--- src/rtl/terminal_cajero_if.sv ---
// Keypad/card-slot side and controller-response bundle of the ATM terminal.
// master = terminal_cajero, slave = controller/customer environment.
interface terminal_cajero_if;
    logic        TARJETA_IN;
    logic        SEL_TRANS;
    logic        TECLA_STB;
    logic [3:0]  TECLA;
    logic        PIN_INCORRECTO;
    logic        ADVERTENCIA;
    logic        BLOQUEO;
    logic        BALANCE_ACTUALIZADO;
    logic        ENTREGAR_DINERO;
    logic        FONDOS_INSUFICIENTES;
    logic        TARJETA_RECIBIDA;
    logic        TIPO_TRANS;
    logic        DIGITO_STB;
    logic [3:0]  DIGITO;
    logic        MONTO_STB;
    logic [31:0] MONTO;
    logic        EXPULSAR_TARJETA;
    logic [2:0]  ESTADO;

    modport master (
        input  TARJETA_IN, SEL_TRANS, TECLA_STB, TECLA,
        input  PIN_INCORRECTO, ADVERTENCIA, BLOQUEO,
        input  BALANCE_ACTUALIZADO, ENTREGAR_DINERO, FONDOS_INSUFICIENTES,
        output TARJETA_RECIBIDA, TIPO_TRANS, DIGITO_STB, DIGITO,
        output MONTO_STB, MONTO, EXPULSAR_TARJETA, ESTADO
    );

    modport slave (
        output TARJETA_IN, SEL_TRANS, TECLA_STB, TECLA,
        output PIN_INCORRECTO, ADVERTENCIA, BLOQUEO,
        output BALANCE_ACTUALIZADO, ENTREGAR_DINERO, FONDOS_INSUFICIENTES,
        input  TARJETA_RECIBIDA, TIPO_TRANS, DIGITO_STB, DIGITO,
        input  MONTO_STB, MONTO, EXPULSAR_TARJETA, ESTADO
    );
endinterface

--- src/rtl/terminal_cajero.sv ---
// ATM customer-side front end: card slot + keypad to controller sequencing.
// Optional inactivity timeout enabled by defining TERMINAL_TIMEOUT_EN.
module terminal_cajero #(
    parameter int RESP_CICLOS  = 4,
    parameter int INACT_CICLOS = 1000
) (
    input logic               CLK,
    input logic               RESET,
    terminal_cajero_if.master bus
);

    typedef enum logic [2:0] {
        ESPERA_TARJETA = 3'd0,
        PIN            = 3'd1,
        ESPERA_PIN     = 3'd2,
        MONTO_CAP      = 3'd3,
        ESPERA_RES     = 3'd4,
        BLOQUEADO      = 3'd5,
        FIN            = 3'd6
    } estado_t;

    localparam int RW = $clog2(RESP_CICLOS + 1);

    estado_t       estado;
    logic          tarjeta_q;
    logic          tarjeta_qq;
    logic [3:0]    dig_cnt;
    logic [RW-1:0] resp_cnt;
    logic [31:0]   acc;

    logic sube;
    logic baja;
    logic es_digito;
    logic es_enter;
    logic es_cancel;
    logic resp_flag;
    logic inact_fin;
    logic ir_fin;

    always_ff @(posedge CLK or posedge RESET) begin
        if (RESET) begin
            tarjeta_q  <= 1'b0;
            tarjeta_qq <= 1'b0;
        end else begin
            tarjeta_q  <= bus.TARJETA_IN;
            tarjeta_qq <= tarjeta_q;
        end
    end

    assign sube      = tarjeta_q & ~tarjeta_qq;
    assign baja      = ~tarjeta_q & tarjeta_qq;
    assign es_digito = bus.TECLA_STB && (bus.TECLA <= 4'd9);
    assign es_enter  = bus.TECLA_STB && (bus.TECLA == 4'hA);
    assign es_cancel = bus.TECLA_STB && (bus.TECLA == 4'hB);
    assign resp_flag = bus.ENTREGAR_DINERO | bus.BALANCE_ACTUALIZADO
                     | bus.FONDOS_INSUFICIENTES;

`ifdef TERMINAL_TIMEOUT_EN
    localparam int IW = $clog2(INACT_CICLOS + 1);

    logic [IW-1:0] inact_cnt;
    logic          en_sesion;

    assign en_sesion = (estado == PIN) || (estado == ESPERA_PIN)
                    || (estado == MONTO_CAP);
    assign inact_fin = en_sesion && (inact_cnt == IW'(INACT_CICLOS));

    always_ff @(posedge CLK or posedge RESET) begin
        if (RESET) begin
            inact_cnt <= '0;
        end else if (!en_sesion || bus.TECLA_STB) begin
            inact_cnt <= '0;
        end else if (!inact_fin) begin
            inact_cnt <= inact_cnt + 1'b1;
        end
    end
`else
    assign inact_fin = 1'b0;
`endif

    // Every session-terminating event funnels through here so the eject
    // pulse, session drop and amount clear always happen together.
    always_comb begin
        ir_fin = 1'b0;
        unique case (estado)
            PIN, MONTO_CAP:
                ir_fin = es_cancel | baja | inact_fin;
            ESPERA_PIN:
                ir_fin = !bus.BLOQUEO && !bus.PIN_INCORRECTO
                      && (es_cancel | baja | inact_fin);
            ESPERA_RES:
                ir_fin = resp_flag | baja;
            default:
                ir_fin = 1'b0;
        endcase
    end

    always_ff @(posedge CLK or posedge RESET) begin
        if (RESET) begin
            estado               <= ESPERA_TARJETA;
            dig_cnt              <= '0;
            resp_cnt             <= '0;
            acc                  <= '0;
            bus.TARJETA_RECIBIDA <= 1'b0;
            bus.TIPO_TRANS       <= 1'b0;
            bus.DIGITO_STB       <= 1'b0;
            bus.DIGITO           <= '0;
            bus.MONTO_STB        <= 1'b0;
            bus.MONTO            <= '0;
            bus.EXPULSAR_TARJETA <= 1'b0;
        end else begin
            bus.DIGITO_STB       <= 1'b0;
            bus.MONTO_STB        <= 1'b0;
            bus.EXPULSAR_TARJETA <= 1'b0;
            if (ir_fin) begin
                estado               <= FIN;
                bus.EXPULSAR_TARJETA <= 1'b1;
                bus.TARJETA_RECIBIDA <= 1'b0;
                bus.MONTO            <= '0;
            end else begin
                unique case (estado)
                    ESPERA_TARJETA: begin
                        if (sube) begin
                            bus.TIPO_TRANS       <= bus.SEL_TRANS;
                            bus.TARJETA_RECIBIDA <= 1'b1;
                            dig_cnt              <= '0;
                            estado               <= PIN;
                        end
                    end
                    PIN: begin
                        if (es_digito) begin
                            bus.DIGITO     <= bus.TECLA;
                            bus.DIGITO_STB <= 1'b1;
                            if (dig_cnt == 4'd3) begin
                                dig_cnt  <= '0;
                                resp_cnt <= '0;
                                estado   <= ESPERA_PIN;
                            end else begin
                                dig_cnt <= dig_cnt + 4'd1;
                            end
                        end
                    end
                    ESPERA_PIN: begin
                        if (bus.BLOQUEO) begin
                            estado <= BLOQUEADO;
                        end else if (bus.PIN_INCORRECTO) begin
                            dig_cnt <= '0;
                            estado  <= PIN;
                        end else if (resp_cnt == RW'(RESP_CICLOS - 1)) begin
                            acc     <= '0;
                            dig_cnt <= '0;
                            estado  <= MONTO_CAP;
                        end else begin
                            resp_cnt <= resp_cnt + 1'b1;
                        end
                    end
                    MONTO_CAP: begin
                        // Nine decimal digits max keeps acc below 2^32.
                        if (es_digito && dig_cnt < 4'd9) begin
                            acc     <= acc * 32'd10 + {28'd0, bus.TECLA};
                            dig_cnt <= dig_cnt + 4'd1;
                        end else if (es_enter && dig_cnt != 4'd0) begin
                            bus.MONTO     <= acc;
                            bus.MONTO_STB <= 1'b1;
                            estado        <= ESPERA_RES;
                        end
                    end
                    ESPERA_RES: begin
                        estado <= ESPERA_RES;
                    end
                    BLOQUEADO: begin
                        estado <= BLOQUEADO;
                    end
                    FIN: begin
                        if (!tarjeta_q) begin
                            estado <= ESPERA_TARJETA;
                        end
                    end
                    default: begin
                        estado <= ESPERA_TARJETA;
                    end
                endcase
            end
        end
    end

    assign bus.ESTADO = estado;

endmodule

--- src/flat_wrapper.sv ---
// flat-port wrapper written by rule: the top's interface ports become plain ports
module terminal_cajero_flat 
#(
    parameter int RESP_CICLOS  = 4,
    parameter int INACT_CICLOS = 1000
)
  (CLK, RESET, bus_TARJETA_IN, bus_SEL_TRANS, bus_TECLA_STB, bus_TECLA, bus_PIN_INCORRECTO, bus_ADVERTENCIA, bus_BLOQUEO, bus_BALANCE_ACTUALIZADO, bus_ENTREGAR_DINERO, bus_FONDOS_INSUFICIENTES, bus_TARJETA_RECIBIDA, bus_TIPO_TRANS, bus_DIGITO_STB, bus_DIGITO, bus_MONTO_STB, bus_MONTO, bus_EXPULSAR_TARJETA, bus_ESTADO);
  terminal_cajero_if bus_i ();
  input logic CLK;
  input logic RESET;
  input wire logic [$bits(bus_i.TARJETA_IN)-1:0] bus_TARJETA_IN;
  input wire logic [$bits(bus_i.SEL_TRANS)-1:0] bus_SEL_TRANS;
  input wire logic [$bits(bus_i.TECLA_STB)-1:0] bus_TECLA_STB;
  input wire logic [$bits(bus_i.TECLA)-1:0] bus_TECLA;
  input wire logic [$bits(bus_i.PIN_INCORRECTO)-1:0] bus_PIN_INCORRECTO;
  input wire logic [$bits(bus_i.ADVERTENCIA)-1:0] bus_ADVERTENCIA;
  input wire logic [$bits(bus_i.BLOQUEO)-1:0] bus_BLOQUEO;
  input wire logic [$bits(bus_i.BALANCE_ACTUALIZADO)-1:0] bus_BALANCE_ACTUALIZADO;
  input wire logic [$bits(bus_i.ENTREGAR_DINERO)-1:0] bus_ENTREGAR_DINERO;
  input wire logic [$bits(bus_i.FONDOS_INSUFICIENTES)-1:0] bus_FONDOS_INSUFICIENTES;
  output wire logic [$bits(bus_i.TARJETA_RECIBIDA)-1:0] bus_TARJETA_RECIBIDA;
  output wire logic [$bits(bus_i.TIPO_TRANS)-1:0] bus_TIPO_TRANS;
  output wire logic [$bits(bus_i.DIGITO_STB)-1:0] bus_DIGITO_STB;
  output wire logic [$bits(bus_i.DIGITO)-1:0] bus_DIGITO;
  output wire logic [$bits(bus_i.MONTO_STB)-1:0] bus_MONTO_STB;
  output wire logic [$bits(bus_i.MONTO)-1:0] bus_MONTO;
  output wire logic [$bits(bus_i.EXPULSAR_TARJETA)-1:0] bus_EXPULSAR_TARJETA;
  output wire logic [$bits(bus_i.ESTADO)-1:0] bus_ESTADO;
  assign bus_i.TARJETA_IN = bus_TARJETA_IN;
  assign bus_i.SEL_TRANS = bus_SEL_TRANS;
  assign bus_i.TECLA_STB = bus_TECLA_STB;
  assign bus_i.TECLA = bus_TECLA;
  assign bus_i.PIN_INCORRECTO = bus_PIN_INCORRECTO;
  assign bus_i.ADVERTENCIA = bus_ADVERTENCIA;
  assign bus_i.BLOQUEO = bus_BLOQUEO;
  assign bus_i.BALANCE_ACTUALIZADO = bus_BALANCE_ACTUALIZADO;
  assign bus_i.ENTREGAR_DINERO = bus_ENTREGAR_DINERO;
  assign bus_i.FONDOS_INSUFICIENTES = bus_FONDOS_INSUFICIENTES;
  assign bus_TARJETA_RECIBIDA = bus_i.TARJETA_RECIBIDA;
  assign bus_TIPO_TRANS = bus_i.TIPO_TRANS;
  assign bus_DIGITO_STB = bus_i.DIGITO_STB;
  assign bus_DIGITO = bus_i.DIGITO;
  assign bus_MONTO_STB = bus_i.MONTO_STB;
  assign bus_MONTO = bus_i.MONTO;
  assign bus_EXPULSAR_TARJETA = bus_i.EXPULSAR_TARJETA;
  assign bus_ESTADO = bus_i.ESTADO;
  terminal_cajero #(.RESP_CICLOS(RESP_CICLOS), .INACT_CICLOS(INACT_CICLOS)) u_core (.CLK(CLK), .RESET(RESET), .bus(bus_i));
endmodule
--- config.mk ---
export PLATFORM = asap7
export DESIGN_NAME = terminal_cajero_flat
export DESIGN_NICKNAME = d
export VERILOG_FILES = /design/src/rtl/terminal_cajero_if.sv /design/src/rtl/terminal_cajero.sv /design/src/flat_wrapper.sv
export SDC_FILE = /design/constraint.sdc
export NUM_CORES = 1
export LEC_CHECK = 0
export ABC_AREA = 1
export BUFFER_PORTS_ARGS = -buffer_cell BUFx2_ASAP7_75t_R
export CAP_MARGIN = 20
export CORE_MARGIN = 0.75
export CORE_UTILIZATION = 35
export CORNER = TC
export CTS_CLUSTER_DIAMETER = 25
export CTS_CLUSTER_SIZE = 20
export DETAILED_ROUTE_END_ITERATION = 8
export GPL_TIMING_DRIVEN = 0
export MAX_ROUTING_LAYER = M5
export PLACE_DENSITY = 0.51
export SYNTH_ARGS = -nofsm -noshare
export SYNTH_HDL_FRONTEND = slang
export SYNTH_SLANG_ARGS = --single-unit
--- constraint.sdc ---
# times in ps, capacitances in fF
create_clock -name CLK -period 1300 [get_ports CLK]
set_input_delay 0 -clock CLK [delete_from_list [all_inputs] [get_ports CLK]]
set_output_delay 0 -clock CLK [all_outputs]
set_load 1 [all_outputs]
==> summary.md <==
| Metric | Value |
|---|---|
| Number of core rows | `68` |
| Ranking of synthesized cells by instance count | `INVx1 (173), NOR2x1 (130), NAND2x1 (110)` |
| Power per cell area | `5490 nW/um^2` |
| CTS H-tree lvls | `3` |
| Worst Skew | `4.42 ps` |
| Number of pins exceeding their max-slew limit in the final report | `0` |
| Total Nets Final | `1167` |
| Total number of yosys warnings | `1` |
| GR Util M4 | `1.79%` |
| M2 GRT Util | `17.9%` |
| Number of hold buffers added after cts | `29` |
| Count of nets left with antenna violations after detail routing | `0` |
| Sum of negative setup slack | `0 ps` |
| Filler cell count | `1809` |
| Core Area | `339 um^2` |
| Number of port buffers | `57` |
| Layout overhead on the synthesized area | `14.0%` |
| Worst-Margin Slew | `161 ps` |
| GR Util M3 | `17.4%` |
| Half-perimeter wire length after detailed placement | `2160 um` |
| Routing layer with the top usage in global route | `M2` |
| Synth top area share | `27.0%` |
| Overall fraction of global-route tracks in use | `10.3%` |
| Count of instances resized after the clock tree is built | `0` |
| Number of design-rule violations left by the first detailed-router iteration | `141` |
| Residual DRC count | `0` |
| Slew Limit Headroom | `49.6%` |
| Critical path class | `flip-flop to flip-flop` |
| Die Footprint | `399 um^2` |
| Number of setup buffers added after CTS | `0` |
| Worst-case reg-to-reg path depth | `17` |
| Routability cong. | `0.631` |
| Total gr overflow | `0` |
| Min-Delay Path Depth | `5` |
| Status | `finished clean` |
| Arrival time of data at the critical path endpoint | `600 ps` |
| Routed Wire Length | `2550 um` |
| CP required | `1348 ps` |
| Cell types with the largest area share after synthesis | `DFFASRHQNx1 (27%), XOR2x2 (9.9%), NOR2x1 (9.5%)` |
| Worst-path maximum fanout | `6` |
| Vias | `8179` |
| Total CTS buffers | `9` |
| Crit. End Element | `flip-flop` |
| Finished Core Util | `40.2%` |
| RSZ-0062 raised after global routing | `false` |
| Share of final-layout standard cells stronger than drive strength 1 | `27.6%` |
| Clock tree root buffer cell | `BUFx4` |
| Detail-routed net length per standard cell | `1.98 um` |
| Die span in y | `20.0 um` |
| Initial cell density of the core | `35.3%` |
| Register bit total from synthesis | `85` |
| Gate count of the mapped netlist | `964` |
| Worst slack on hold paths | `6.18 ps` |
| Cell type with the highest aggregate area in the netlist | `DFFASRHQNx1` |
| Largest vdd supply drop | `1.43 mV` |
| Number of maximum-capacitance constraint violations | `0` |
| Pin count of the biggest net entering global routing | `42` |
| Horizontal die dimension | `20.0 um` |
| Worst Setup Start Kind | `flip-flop` |
| Maximum number of buffers from clock root to sink | `2` |
| Combined area of all synthesized cells | `120 um^2` |
| Syn avg cell area | `0.124 um^2` |
| Primary flip-flop cell chosen by synthesis mapping | `DFFASRHQNx1` |
| CTS tree | `done` |
| Clock slew at reported path FFs | `27 ps` |
| Most frequent cell after synthesis | `INVx1` |
| Maximum clock frequency | `1810 MHz` |
| Period utilization | `42.4%` |
| Proportion of register bits with asynchronous set or reset after synthesis | `100%` |
| Final setup viols | `0` |
| Post-synth cell types | `44` |
| Post-layout power | `748 uW` |
| Number of hold violations in the final report | `0` |
| Antenna fix cells | `0` |
| Total number of clock tree sinks | `85` |
| Clock latency of the later-clocked register in the worst-skew pair | `67 ps` |
| Min Tclk post-route | `551 ps` |
| Sequential element share of the synthesized area | `27.0%` |
| Class of the tightest hold or removal check | `input port to flip-flop` |
| I/O pins | `59` |
| Wire length of the first global-routing pass | `4040 um` |
| Number of global-route vias before repair | `7725` |
| Initial DRT Pass Iterations | `4` |
| Detail-routed via count per cell | `6.34` |
| Cell leakage power | `96.8 nW` |
routing by layer:
| metal | wire length, um | vias to the layer above |
|---|---|---|
| M4 | 113 | 47 |
| M2 | 1060 | 4583 |
| M1 | - | 3302 |
| M5 | 31 | 0 |
| M6 | 0 | 0 |
| M7 | 0 | - |
| M3 | 1350 | 247 |
through the flow:
step                instances  setup WS [ps]  area, um^2
CTS                      1288            740         136
finish                   1290            749         136
floorplan                1048            810         123
global placement         1241            743         131
detailed placement       1243            747         132
global route             1290            720         136
worst paths after layout:
kind	start	to	slack, ps
min	bus_TECLA[1]	u_core.acc[1]	6
max	u_core.acc[23]	u_core.acc[31]	749
min in group asynchronous	RESET	u_core.bus.MONTO[31]	17
max in group asynchronous	RESET	u_core.acc[3]	1215
min reg2reg	u_core.tarjeta_q	u_core.tarjeta_qq	58
max reg2reg	u_core.acc[23]	u_core.acc[31]	749
cell type report:
class / count / area (um^2) / share of cell area [%]
flip-flops and latches: 85 / 32.2 / 23.6
clock buffers: 13 / 1.57 / 1.16
repair buffers: 90 / 7.17 / 5.26
tie cells: 85 / 3.72 / 2.73
plain buffers: 24 / 2.54 / 1.86
multi-input cells: 671 / 76.5 / 56.2
clock inverters: 3 / 0.306 / 0.225
inverters: 183 / 8.21 / 6.02
well taps: 136 / 3.97 / 2.91
critical path, stage by stage (launching register included):
cell and delay, ps:
DFFASRHQNx1 61, BUFx4f 28, NOR2x1 21, FAx1 122
NOR2x1 53, NAND2x1 39, NOR2x1 27, NAND2x1 20
NOR2x1 19, INVx1 17, NAND3x1 12, NAND2x1 26
NAND2x1 15, NOR2x1 17, NAND2x2 13, OAI21x1 15
NAND2x1 11, OAI21x1 13
logic make-up (layout without fill, tap and decap cells):
logic type,count (synthesis),count (layout),synth area share [%]
and+or+nand+nor,351,351,29.2
AOI/OAI and AO/OA,215,215,20.7
buffers and inverters,207,313,8.97
xor gates and xnor gates,99,99,13.3
DFF,85,85,27.0
adders and majority gates,6,6,0.842
other,1,85,0.0366
power breakdown:
| part | internal (mW) | total [mW] | switching [mW] | leakage, nW |
|---|---|---|---|---|
| Sequential | 0.0855 | 0.107 | 0.0216 | 13.1 |
| Clock | 0.0236 | 0.0518 | 0.0282 | 2.38 |
| Combinational | 0.242 | 0.589 | 0.347 | 81.4 |
| Total | 0.351 | 0.748 | 0.397 | 96.8 |
sequential cells by signal, summed over array words and instances (netlist names):
name	cells
u_core.bus.TARJETA_RECIBIDA	1
u_core.dig_cnt	4
u_core.bus.DIGITO_STB	1
u_core.bus.TIPO_TRANS	1
u_core.bus.EXPULSAR_TARJETA	1
u_core.bus.MONTO_STB	1
u_core.resp_cnt	3
u_core.tarjeta_qq	1
u_core.bus.ESTADO	3
u_core.bus.MONTO	32
u_core.tarjeta_q	1
u_core.acc	32
u_core.bus.DIGITO	4
layout by cell type, fill, tap and decap left out, drive strengths merged, types with 8 or more instances in the layout:
cell	synthesis	layout
INV	183	186
NOR2	145	145
NAND2	127	127
BUF	24	127
DFFASRHQN	85	85
TIEHI	1	85
XOR2	78	78
OAI21	62	62
AOI21	47	47
AO21	40	40
AO22	39	39
AND2	31	31
XNOR2	21	21
AO32	13	13
NAND3	13	13
OR3	9	9
NOR3	9	9
AND3	8	8
Note: power is estimated with default switching activity, not from simulation.
